==> config.mk <==
export PLATFORM = asap7
export DESIGN_NAME = cycles_period_meter
export DESIGN_NICKNAME = d
export VERILOG_FILES = /design/src/rtl/cycles_period_meter_pkg.sv /design/src/rtl/cycles_period_meter_event_edge_sync.sv /design/src/rtl/cycles_period_meter.sv
export SDC_FILE = /design/constraint.sdc
export NUM_CORES = 1
export LEC_CHECK = 0
export ABC_AREA = 1
export BUFFER_PORTS_ARGS = -buffer_cell BUFx2_ASAP7_75t_R
export CAP_MARGIN = 10
export CORE_MARGIN = 2
export CORE_UTILIZATION = 35
export CORNER = WC
export CTS_CLUSTER_DIAMETER = 8
export DETAILED_ROUTE_END_ITERATION = 10
export HOLD_SLACK_MARGIN = 5.0
export PLACE_DENSITY = 0.64
export SYNTH_ARGS = -nofsm -noshare
export SYNTH_HDL_FRONTEND = slang
export SYNTH_SLANG_ARGS = --single-unit
==> constraint.sdc <==
# times in ps, capacitances in fF
create_clock -name clock -period 850 [get_ports clock]
set_input_delay 212.5 -clock clock [delete_from_list [all_inputs] [get_ports clock]]
set_output_delay 212.5 -clock clock [all_outputs]
set_load 0.5 [all_outputs]
==> src/rtl/cycles_period_meter_pkg.sv <==
// Shared types and constants for the cycles period meter.
// The top level derives its own all-ones limit from its WIDTH parameter.
package cycles_meter_pkg;

  typedef enum logic [1:0] {
    IDLE,
    ARM,
    MEASURE
  } meter_state_t;

  localparam int DEFAULT_WIDTH = 28;
  localparam logic [DEFAULT_WIDTH-1:0] CNT_MAX = {DEFAULT_WIDTH{1'b1}};

endpackage

==> src/rtl/cycles_period_meter_event_edge_sync.sv <==
// Optional input synchroniser followed by a registered rising-edge detector.
// The rise output is one cycle behind the synchronised level.
module event_edge_sync #(
  parameter int SYNC_STAGES = 0
) (
  input  logic clock,
  input  logic reset,
  input  logic event_in,
  output logic rise
);

  logic ev_s;
  logic ev_d_reg;
  logic rise_reg;

  generate
    if (SYNC_STAGES == 0) begin : g_direct
      assign ev_s = event_in;
    end else begin : g_sync
      logic [SYNC_STAGES-1:0] sync_reg;

      always_ff @(posedge clock) begin
        if (reset) begin
          sync_reg <= '0;
        end else begin
          sync_reg[0] <= event_in;
          for (int i = 1; i < SYNC_STAGES; i++) begin
            sync_reg[i] <= sync_reg[i-1];
          end
        end
      end

      assign ev_s = sync_reg[SYNC_STAGES-1];
    end
  endgenerate

  // ev_d clears on reset, so a level already high when reset lifts yields one rise.
  always_ff @(posedge clock) begin
    if (reset) begin
      ev_d_reg <= 1'b0;
      rise_reg <= 1'b0;
    end else begin
      ev_d_reg <= ev_s;
      rise_reg <= ev_s & ~ev_d_reg;
    end
  end

  assign rise = rise_reg;

endmodule

==> src/rtl/cycles_period_meter.sv <==
// Counts clock cycles between consecutive rising edges of event_in and hands each
// period to the consumer through a single valid/ready output register.
module cycles_period_meter
  import cycles_meter_pkg::*;
#(
  parameter int WIDTH       = DEFAULT_WIDTH,
  parameter int SYNC_STAGES = 0
) (
  input  logic             clock,
  input  logic             reset,
  input  logic             enable,
  input  logic             event_in,
  output logic [WIDTH-1:0] period_out,
  output logic             period_valid,
  input  logic             period_ready,
  output logic             overflow,
  output logic             overrun
);

  localparam logic [WIDTH-1:0] CNT_MAX_W = {WIDTH{1'b1}};
  localparam logic [WIDTH-1:0] CNT_ONE   = WIDTH'(1);

  meter_state_t     state_reg, state_next;
  logic [WIDTH-1:0] count_reg, count_next;
  logic             sat_reg, sat_next;
  logic [WIDTH-1:0] period_reg;
  logic             valid_reg;
  logic             overflow_reg;
  logic             overrun_reg;
  logic             rise;
  logic             result_event;
  logic             load;
  logic             drop;

  event_edge_sync #(
    .SYNC_STAGES(SYNC_STAGES)
  ) u_edge (
    .clock   (clock),
    .reset   (reset),
    .event_in(event_in),
    .rise    (rise)
  );

  always_ff @(posedge clock) begin
    if (reset) begin
      state_reg <= IDLE;
      count_reg <= '0;
      sat_reg   <= 1'b0;
    end else begin
      state_reg <= state_next;
      count_reg <= count_next;
      sat_reg   <= sat_next;
    end
  end

  // sat_reg marks a count that tried to pass CNT_MAX, so an exact CNT_MAX period is not flagged.
  always_comb begin
    state_next   = state_reg;
    count_next   = count_reg;
    sat_next     = sat_reg;
    result_event = 1'b0;
    case (state_reg)
      IDLE: begin
        count_next = '0;
        sat_next   = 1'b0;
        if (enable) state_next = ARM;
      end
      ARM: begin
        if (rise) begin
          state_next = MEASURE;
          count_next = CNT_ONE;
          sat_next   = 1'b0;
        end
      end
      MEASURE: begin
        if (rise) begin
          result_event = 1'b1;
          count_next   = CNT_ONE;
          sat_next     = 1'b0;
        end else if (count_reg == CNT_MAX_W) begin
          sat_next = 1'b1;
        end else begin
          count_next = count_reg + CNT_ONE;
        end
      end
      default: state_next = IDLE;
    endcase
    if (!enable) begin
      state_next   = IDLE;
      count_next   = '0;
      sat_next     = 1'b0;
      result_event = 1'b0;
    end
  end

  assign load = result_event && (!valid_reg || period_ready);
  assign drop = result_event && valid_reg && !period_ready;

  always_ff @(posedge clock) begin
    if (reset) begin
      period_reg   <= '0;
      valid_reg    <= 1'b0;
      overflow_reg <= 1'b0;
      overrun_reg  <= 1'b0;
    end else begin
      if (load) begin
        period_reg   <= count_reg;
        overflow_reg <= sat_reg;
        valid_reg    <= 1'b1;
      end else if (valid_reg && period_ready) begin
        valid_reg <= 1'b0;
      end
      if (drop) overrun_reg <= 1'b1;
    end
  end

  assign period_out   = period_reg;
  assign period_valid = valid_reg;
  assign overflow     = overflow_reg;
  assign overrun      = overrun_reg;

endmodule

Word-level counts from Yosys, hierarchy flattened
Index checks and enable logic that the tools add are counted.

cells by class
  add/subtract/negate cells = 1
  $mul = 0
  div/mod/pow operators = 0
  magnitude comparators = 0
  equality and inequality tests = 6
  shifts and indexed selects = 0
  mux-type cells = 15
  bitwise gates (word level) = 4
  reduce and logical (&&, ||, !) cells = 14

operators by type and width
  operator                                       number
  two-way mux 28 bit                             3
  case mux 28 bit (3 select lines)               1
  adder 28 x 1 -> 28 bit, second input constant  1
  == test 28 bit, second input constant          1
  two-way mux 1 bit                              8
  != test 3 x 2 -> 1 bit, second input constant  2
  case mux 2 bit (3 select lines)                1
  AND reduction 3 bit                            2
  logical AND 1 bit                              4
  inverter 1 bit                                 3
  case mux 1 bit (3 select lines)                1
  nonzero test 3 bit                             1
  == test 2 x 1 -> 1 bit, second input constant  1
  == test 2 bit, second input constant           1
  zero test 1 bit                                2
  zero test 2 bit                                1
  two-way mux 2 bit                              1
  != test 2 x 1 -> 1 bit, second input constant  1
  AND reduction 2 bit                            1
  nonzero test 2 bit                             1
  OR reduction 2 bit                             1
  bitwise AND 1 bit                              1
  logical OR 1 bit                               1

storage, ports and cells
  register bits = 64
  bits in latches = 0
  bits in writable memories = 0
  ROM bits = 0
  bits of input ports = 5
  logic and storage cells = 49
  memories = 0

Depth between registers and ports, before layout
Gate-level depths: netlist of run 1.

  depth after elaboration = 5
  depth in mapped cells = 10

By module
From an unflattened synthesis of run 1, not the netlist that was laid out.

second synthesis, totals
  cells, all modules = 465
  area, all modules = 54.894 sq um

modules (own cells, without submodules)
  module               instances  cells each  area each (sq um)  seq. area each (sq um)
  cycles_period_meter  1          458         53.771             18.079
  event_edge_sync      1          7           1.123              0.583

Worst setup path after synthesis of run 1
No wires, ideal clock.

  path type = input -> register
  start = in enable
  end = reg period_reg[11], in the netlist period_out[11]
  arrival time = 454.2 ps
  data required time = 822.4 ps
  slack = 368.2 ps
  cell stages on the path = 6
  path through = AND3x1 AND2x2 BUFx3 BUFx2 OA211x2 BUFx2

between the ends
  cells in the longest elaborated chain, start to end = 2

RTL lines
  element               RTL line                    RTL
  from (decl)           cycles_period_meter.sv:11   input logic enable,
  two-way mux 1 bit     cycles_period_meter.sv:88   if (!enable) begin
  logical AND 1 bit     cycles_period_meter.sv:96   assign load = result_event && (!valid_reg || period_ready);
  to (signal assigned)  cycles_period_meter.sv:107  period_reg <= count_reg;
  to (decl)             cycles_period_meter.sv:26   logic [WIDTH-1:0] period_reg;

No other way between the ends.
A chain may end at the register's enable or synchronous reset.

Worst setup path in the final report of run 1
  start = reg state_reg[1]
  end = reg count_reg[12]

between the ends
  cells in the longest elaborated chain, start to end = 3

RTL lines
  element                                                   RTL line                   RTL
  from (decl)                                               cycles_period_meter.sv:23  meter_state_t state_reg, state_next;
  from (signal assigned)                                    cycles_period_meter.sv:50  state_reg <= state_next;
  == test 2 bit (tied with other cells)                     cycles_period_meter.sv:62  case (state_reg)
  != test 3 x 2 -> 1 bit (no line) (tied with other cells)  --
  AND reduction 3 bit (no line)                             --
  to (signal assigned)                                      cycles_period_meter.sv:51  count_reg <= count_next;
  to (decl)                                                 cycles_period_meter.sv:24  logic [WIDTH-1:0] count_reg, count_next;

Parallel ways exist; a longest one is shown, timed or not.

==> results_dict.tcl, run 1 <==
set metrics [dict create \
    final-hold-violation-count 0 \
    clockRootBuffer "BUFx4" \
    layout-drive-gt1-share_pct 27.7 \
    syn_area_um2 56.8 \
    clockBufferDepth 2 \
    fin_skew_ps 6.22 \
    ys_seq_area_share_pct 32.8 \
    p_sw_w 0.0000298 \
    initial_core_util_pct 36.1 \
    ys_types 25 \
    drt-m2-wl_um 424 \
    port_buffers 35 \
    grt_max_degree 41 \
    p_clk_share_pct 49.9 \
    fp.dieH_um 16.7 \
    drtIter0Drc 65 \
    cts_hold_buf 0 \
    vdd_drop_max_mv 1.01 \
    placed_cell_area_um2 57.8 \
    wl_m3_um 503 \
    cts_tree "built" \
    synth-seq-cells 64 \
    pwr-share-seq_pct 46.5 \
    worstPathRequired_ps 914 \
    finalSetupViolCount 0 \
    detail_route.first_pass.iterations 4 \
    stdcell_area_um2 60.5 \
    status "finished, final reports clean" \
    end_kind "flop" \
    cellPowerDensity_nw_per_um2 2520 \
    dieArea_um2 280 \
    core_area_um2 158 \
    cts_resized 0 \
    io_pins 36 \
    hold_class "flop to flop" \
    finalSetupTns_ps 0 \
    die_width_um 16.7 \
    path_max_fanout 29 \
    intPower_w 0.000122 \
    netlist_instances 477 \
    wl_m4_um 57 \
    period_needed_ps 508 \
    overflow 0 \
    crit_arrival_ps 571 \
    wl_per_cell_um 1.78 \
    p_comb_share_pct 3.6 \
    avgSynthCellArea_um2 0.119 \
    fmax_mhz 1970 \
    synth.largest_area_cell "DFFHQNx1" \
    antenna_cells 0 \
    drc 0 \
    fillCellCount 760 \
    slew_violations 0 \
    p_leak_nw 726 \
    grt_pass1_vias 3327 \
    cts.sinks 64 \
    yosys-top-cells-count "INVx1, NAND2x1, DFFHQNx1" \
    worst_slew_pin_slew_ps 273 \
    place_hpwl_um 767 \
    relSlewSlack_pct 14.8 \
    async_flop_share_pct 0 \
    htree_levels 3 \
    post-cts-setup-buffers 0 \
    fin_crit_sh_pct 59.7 \
    vias 3557 \
    synthFlopType "DFFHQNx1" \
    grt_usage_pct 4.54 \
    wl_um 1010 \
    final_nets 476 \
    path_class "flop to flop" \
    synth_most_common_cell "INVx1" \
    numCtsBuffers 9 \
    p_sw_share_pct 19.5 \
    ant_nets 0 \
    std_cell_rows 46 \
    synth_largest_type_area_fraction_pct 32.8 \
    syn-num-nets 482 \
    path_clk_slew_ps 35 \
    grt_pass1_wl_um 1670 \
    yosys-top-cells-area "DFFHQNx1, NAND2x1, OAI21x1" \
    via_per_inst 6.26 \
    yosys_warnings 1 \
    finalWeightedCongestion 0.538 \
    area_growth_pct 6.44 \
    clk_latency_ps 91 \
    max_cap_violations 0 \
    critPathLaunchType "flop" \
    rsz0062_at_grt "false" \
]
[routing by layer]
metal | vias up | GRT usage (%) | share of wire, %
M2 | 1942 | 10.2 | 42
M3 | 124 | 8.99 | 50
M1 | 1464 | - | -
M6 | 0 | 0 | 0
M4 | 27 | 1.33 | 5.6
M7 | - | 0 | 0
M5 | 0 | 1.47 | 2.5
[cells in the final DEF, fill, tap and decap left out, drive strengths merged]
| cell | count |
|---|---|
| DFFHQN | 64 |
| OAI21 | 40 |
| AND2 | 14 |
| XOR2 | 11 |
| OR3 | 2 |
| BUF | 55 |
| AOI21 | 32 |
| OR2 | 3 |
| NAND3 | 9 |
| AND3 | 8 |
| NOR2 | 40 |
| INV | 74 |
| NOR3 | 4 |
| OA21 | 6 |
| OA211 | 31 |
| AO21 | 10 |
| NAND2 | 73 |
[cells by family after synthesis]
group	share of synthesized area (%)
buffers and inverters	13.9
DFF	32.8
AOI/OAI and AO/OA	23.8
xor gates and xnor gates	3.10
and+or+nand+nor	26.4
[critical path, cell delays in order, from the launching register on]
cell and delay (ps):
DFFHQNx1 103, INVx1 29, AND3x1 122, AND3x1 78, AND2x4 84, OAI21x1 31
AOI21x1 21
[through the flow]
stage	hold WS, ps	worst slack, ps	util [%]	power (W)	instances
after floorplan	76.0	368	-	0.0000788	477
final	78.3	342	38.4	0.000153	568
after global placement	79.5	287	36.7	0.0000791	552
after detailed placement	77.9	285	36.7	0.0000792	552
after CTS	78.9	347	38.4	0.000153	568
after global routing	80.1	319	38.4	0.000156	568
[cell type report]
class / count / area, um^2 / area share [%]
Multi-Input combinational cell: 283 / 30.3 / 50.0
Sequential cell: 64 / 18.7 / 30.9
Inverter: 74 / 3.28 / 5.42
Timing Repair Buffer: 39 / 2.89 / 4.77
Clock buffer: 16 / 2.73 / 4.51
Tap cell: 92 / 2.68 / 4.43
[power groups by stage]
stage / registers [W] / logic, W / clock network [W]
final: 0.0000709 / 0.00000550 / 0.0000761
after global routing: 0.0000708 / 0.00000581 / 0.0000794
after CTS: 0.0000709 / 0.00000555 / 0.0000768
after detailed placement: 0.0000737 / 0.00000552 / 0
after global placement: 0.0000737 / 0.00000546 / 0
after floorplan: 0.0000736 / 0.00000522 / 0
[path summary, 6_finish.rpt]
| path | startpoint | endpoint | slack [ps] | cells after the start |
|---|---|---|---|---|
| setup / recovery | state_reg[1] | count_reg[12] | 342 | 6 |
| hold / removal | u_edge.ev_d_reg | u_edge.rise | 78 | 1 |
| setup reg to reg | state_reg[1] | count_reg[12] | 342 | 6 |
| hold reg to reg | u_edge.ev_d_reg | u_edge.rise | 78 | 1 |
Power figures use the tool's default switching activity.
==> run 2, diff against run 1 <==
==> constraint.sdc (replaced) <==
# times in ps, capacitances in fF
create_clock -name clock -period 510 [get_ports clock]
set_input_delay 127.5 -clock clock [delete_from_list [all_inputs] [get_ports clock]]
set_output_delay 127.5 -clock clock [all_outputs]
set_load 0.5 [all_outputs]
==> run 2 against run 1 <==
Compared with the run above:
- cell count rose by 2.6%
- sequential share of layout area shrank 0.57 points
- non-clock buffer count rose by 15
- maximum frequency increased by 11%
==> results_dict.tcl, run 2 (synthesis results as in run 1) <==
set metrics [dict create \
    p_sw_share_pct 20.3 \
    io_pins 36 \
    crit_chain "NOR2x2 -> NAND2x2 -> NOR2x2 -> NAND2x2 -> NOR2x2 -> AND2x4 -> OAI21x1 -> AOI21x1" \
    postLayoutCoreUtil_pct 39.1 \
    detail_route.first_pass.iterations 2 \
    grt_usage_pct 4.52 \
    ant_nets 0 \
    vdd_drop_max_mv 1.24 \
    hold_class "input pin to flop" \
    crit_arrival_ps 538 \
    grt_pass1_wl_um 1650 \
    path_max_fanout 29 \
    p_leak_nw 758 \
    antenna_cells 0 \
    pre_cts_ws_ps 64.2 \
    via_per_inst 6.12 \
    cts.sinks 64 \
    critPathLaunchType "flop" \
    end_kind "flop" \
    fmax_mhz 2190 \
    period_needed_ps 456 \
    slew_violations 0 \
    max_cap_violations 0 \
    p_clk_share_pct 48.0 \
    cts_resized 0 \
    cp_slowest_stage_delay_ps 115 \
    port_buffers 35 \
    initial_core_util_pct 36.1 \
    setup_slack_ps 53.5 \
    finalWeightedCongestion 0.552 \
    wl_um 1010 \
    dieArea_um2 280 \
    clk_latency_ps 92 \
    worstPathRequired_ps 592 \
    p_sw_w 0.0000496 \
    status "finished, final reports clean" \
    grt_pass1_vias 3373 \
    std_cell_rows 46 \
    wl_per_cell_um 1.73 \
    grt_max_degree 34 \
    pwr-share-seq_pct 48.2 \
    fillCellCount 790 \
    layout-drive-gt1-share_pct 29.9 \
    cp_common_cell "NOR2x2" \
    fp.dieH_um 16.7 \
    fin_crit_sh_pct 89.5 \
    cts_tree "built" \
    p_comb_share_pct 3.8 \
    overflow 0 \
    final-hold-violation-count 0 \
    htree_levels 3 \
    core_area_um2 158 \
    layout_common_cells "INVx1, NAND2x1, DFFHQNx1, BUFx2, OAI21x1" \
    final_cell_count_no_fill 583 \
    drtIter0Drc 60 \
    vias 3568 \
    fin_skew_ps 7.14 \
    clockBufferDepth 2 \
    numCtsBuffers 9 \
    post-cts-setup-buffers 0 \
    final_nets 491 \
    intPower_w 0.000194 \
    hold_slack_ps 63.3 \
    dp_cells 567 \
    cts_hold_buf 0 \
    clockRootBuffer "BUFx4" \
    path_class "flop to flop" \
    die_width_um 16.7 \
    place_hpwl_um 792 \
    slowest_stage "DFFHQNx1" \
    relSlewSlack_pct 51.1 \
    finalSetupViolCount 0 \
    area_growth_pct 8.44 \
    rsz0062_at_grt "false" \
    worst_slew_pin_slew_ps 157 \
    drc 0 \
    finalSetupTns_ps 0 \
    path_clk_slew_ps 32 \
    cellPowerDensity_nw_per_um2 3970 \
]
run 2: critical path: cells and delay by family, from the launching register on:
| family | cells | cell delay [ps] |
|---|---|---|
| compound gates | 2 | 55 |
| flops | 1 | 115 |
| simple gates | 6 | 272 |
run 2: per-layer routing:
| metal | part of all wire (%) | global-route usage (%) | wire length, um | up-vias |
|---|---|---|---|---|
| M3 | 51 | 9.62 | 518 | 129 |
| M5 | 3.1 | 1.73 | 31 | 0 |
| M2 | 40 | 9.31 | 403 | 1917 |
| M7 | 0 | 0 | 0 | - |
| M6 | 0 | 0 | 0 | 0 |
| M4 | 5.5 | 1.15 | 55 | 28 |
| M1 | - | - | - | 1494 |
run 2: final cells by class:
class | count | area (um^2) | share of cell area (%)
clock inverters | 1 | 0.0729 | 0.118
inverters | 74 | 3.28 | 5.32
repair buffers | 54 | 4.24 | 6.88
flip-flops and latches | 64 | 18.7 | 30.3
multi-input cells | 283 | 30.3 | 49.1
well taps | 92 | 2.68 | 4.35
clock buffers | 15 | 2.43 | 3.95
run 2: metrics by stage:
stage	cell area (um^2)	total power (W)
after floorplan	56.8	0.000131
after global placement	59.1	0.000132
after detailed placement	59.1	0.000132
after CTS	61.6	0.000246
after global routing	61.6	0.000251
final	61.6	0.000245
run 2: power groups by stage:
stage                     Sequential [W]  Combinational (W)  Clock [W]
after floorplan                 0.000123         0.00000832          0
after global placement          0.000123         0.00000922          0
after detailed placement        0.000123         0.00000929          0
after CTS                       0.000118         0.00000931   0.000119
after global routing            0.000118         0.00000976   0.000123
final                           0.000118         0.00000922   0.000118
run 2: final timing paths:
check	startpoint	end	slack (ps)	depth (start not counted)
worst min register to register	u_edge.ev_d_reg	u_edge.rise	80	1
worst max register to register	count_reg[0]	count_reg[20]	54	8
worst max-delay path	count_reg[0]	count_reg[20]	54	8
worst min-delay path	event_in	u_edge.rise	63	2
==> run 3, diff against run 2 <==
--- a/config.mk
+++ b/config.mk
@@ -5,7 +5,6 @@
 export SDC_FILE = /design/constraint.sdc
 export NUM_CORES = 1
 export LEC_CHECK = 0
-export ABC_AREA = 1
 export BUFFER_PORTS_ARGS = -buffer_cell BUFx2_ASAP7_75t_R
 export CAP_MARGIN = 10
 export CORE_MARGIN = 2
@@ -14,7 +13,8 @@
 export CTS_CLUSTER_DIAMETER = 8
 export DETAILED_ROUTE_END_ITERATION = 10
 export HOLD_SLACK_MARGIN = 5.0
-export PLACE_DENSITY = 0.64
+export PLACE_DENSITY = 0.65
+export SETUP_SLACK_MARGIN = 15.0
 export SYNTH_ARGS = -nofsm -noshare
 export SYNTH_HDL_FRONTEND = slang
 export SYNTH_SLANG_ARGS = --single-unit
==> run 3 against run 2 <==
Compared with the run above:
- largest power group unchanged
- clock-buffer cell count unchanged
- hold slack worse by 8.4 ps
- worst setup slack worse by 20 ps
==> results_dict.tcl, run 3 <==
set metrics [dict create \
    path_max_fanout 9 \
    antenna_cells 0 \
    finalWeightedCongestion 0.539 \
    final_nets 408 \
    fp.dieH_um 15.6 \
    synth_largest_type_area_fraction_pct 39.8 \
    fin_crit_sh_pct 93.5 \
    r2r-start "count_reg[17]" \
    core_area_um2 130 \
    finalSetupViolCount 0 \
    max_cap_violations 0 \
    cellPowerDensity_nw_per_um2 4620 \
    synth-simple-area-share_pct 26.2 \
    syn-num-nets 382 \
    ys_seq_area_share_pct 39.8 \
    mostFrequentLayoutCell "BUFx2" \
    crit_start "count_reg[17]" \
    final_cell_count_no_fill 492 \
    wl_m4_um 78 \
    synth_compound_area_share_pct 19.6 \
    syn_area_um2 46.9 \
    fin_skew_ps 5.50 \
    period_needed_ps 477 \
    synthFlopType "DFFHQNx1" \
    path_clk_slew_ps 33 \
    layout-drive-gt1-share_pct 36.5 \
    place_hpwl_um 686 \
    io_pins 36 \
    vias 3200 \
    grt_pass1_wl_um 1480 \
    ant_nets 0 \
    synth_fa_ha_area_share_pct 0 \
    yosys-top-cells-area "DFFHQNx1, OA211x2, BUFx2" \
    cp_num_buf_inv 2 \
    drtIter0Drc 88 \
    crit_arrival_ps 547 \
    grt_usage_pct 4.66 \
    yosys-top-cells-count "DFFHQNx1, INVx1, BUFx2" \
    slowest_stage "DFFHQNx1" \
    wl_um 910 \
    synth_xor_xnor_area_share_pct 0.342 \
    clk_latency_ps 91 \
    synth-seq-cells 64 \
    final-hold-violation-count 0 \
    initial_core_util_pct 36.0 \
    critPathLaunchType "flop" \
    p_leak_nw 687 \
    std_cell_rows 42 \
    clockBufferDepth 2 \
    finalSetupTns_ps 0 \
    end_kind "flop" \
    grt_max_degree 41 \
    grt_pass1_vias 3014 \
    synth_most_common_cell "DFFHQNx1" \
    clockRootBuffer "BUFx4" \
    avgSynthCellArea_um2 0.125 \
    hold_class "input pin to flop" \
    htree_levels 3 \
    hp-start "reset" \
    path_class "flop to flop" \
    numCtsBuffers 9 \
    path_delay_family "simple AND/OR/NAND/NOR gates" \
    ys_types 33 \
    dp_cells 475 \
    die_width_um 15.6 \
    relSlewSlack_pct 53.8 \
    fmax_mhz 2100 \
    async_flop_share_pct 0 \
    wl_per_cell_um 1.85 \
    cp_slowest_stage_delay_ps 94 \
    layout_common_cells "BUFx2, DFFHQNx1, INVx1, OA211x2" \
    drt-m2-wl_um 399 \
    detail_route.first_pass.iterations 3 \
    overflow 0 \
    cts.sinks 64 \
    slew_violations 0 \
    worstPathRequired_ps 580 \
    status "finished, final reports clean" \
    yosys_warnings 1 \
    vdd_drop_max_mv 1.58 \
    rsz0062_at_grt "false" \
    crit_chain "OR5x2 -> OR4x1 -> BUFx2 -> NOR3x1 -> BUFx3 -> OR3x1 -> OA211x2" \
    dieArea_um2 243 \
    netlist_instances 377 \
    worst_slew_pin_slew_ps 148 \
    area_growth_pct 12.6 \
    synth_comb_area_leader "simple AND/OR/NAND/NOR gates" \
    cts_tree "built" \
    drc 0 \
    port_buffers 35 \
    synth.largest_area_cell "DFFHQNx1" \
    via_per_inst 6.50 \
    wl_m3_um 415 \
]
==> run 3: cell families (layout without fill, tap and decap cells) <==
kind of cell              Yosys count  in the layout
buffers and inverters             107            138
and+or+nand+nor                   126            126
xor gates and xnor gates            1              1
DFF                                64             64
AOI/OAI and AO/OA                  79             79
==> run 3: per-layer routing <==
metal	global-route usage [%]	share of wire, %
M3	8.67	46
M7	0	0
M6	0	0
M5	1.16	1.8
M2	10.7	44
M4	2.23	8.6
==> run 3: final timing paths <==
| check | end | slack (ps) | cells after the start |
|---|---|---|---|
| worst max-delay path | count_reg[9] | 33 | 7 |
| worst min register to register | u_edge.rise | 79 | 1 |
| worst max register to register | count_reg[9] | 33 | 7 |
| worst min-delay path | overrun | 55 | 2 |
==> run 3: per-stage QoR <==
| stage | power [W] | setup WS (ps) | area [um^2] | util, % | hold WS, ps |
|---|---|---|---|---|---|
| floorplan | 0.000130 | 12.0 | 46.9 | - | 74.2 |
| global placement | 0.000132 | 34.1 | 50.3 | 38.6 | 76.3 |
| detailed placement | 0.000132 | 25.2 | 50.3 | 38.6 | 78.3 |
| CTS | 0.000246 | 22.0 | 52.8 | 40.5 | 51.8 |
| global route | 0.000250 | 20.2 | 52.9 | 40.5 | 48.7 |
| finish | 0.000244 | 33.0 | 52.9 | 40.5 | 54.9 |
==> run 3: layout make-up <==
type | count | area [um^2]
timing repair buffer | 69 | 5.26
inverter | 53 | 2.32
clock buffer | 15 | 2.43
sequential | 64 | 18.7
multi-input combinational | 206 | 21.7
tap | 84 | 2.45
clock inverter | 1 | 0.0729
fill | 667 | 77.6
==> run 3: worst register-to-register path, stage by stage, from the launching register on <==
cell and delay [ps]:
DFFHQNx1 94, OR5x2 92, OR4x1 70, BUFx2 50
NOR3x1 26, BUFx3 44, OR3x1 39, OA211x2 42
==> run 3: where the power goes <==
group	internal, W	leakage, nW	switching [W]
Sequential	0.000117	161	0.000000629
Clock	0.0000744	48.0	0.0000424
Combinational	0.00000335	477	0.00000513
==> run 3: timing repair <==
| item | CTS | global route |
|---|---|---|
| endpoints found under the setup margin | 0 | 2 |
| setup buffers | 0 | 1 |
| gates resized for setup | 0 | 1 |
| hold buffers | 0 | 0 |
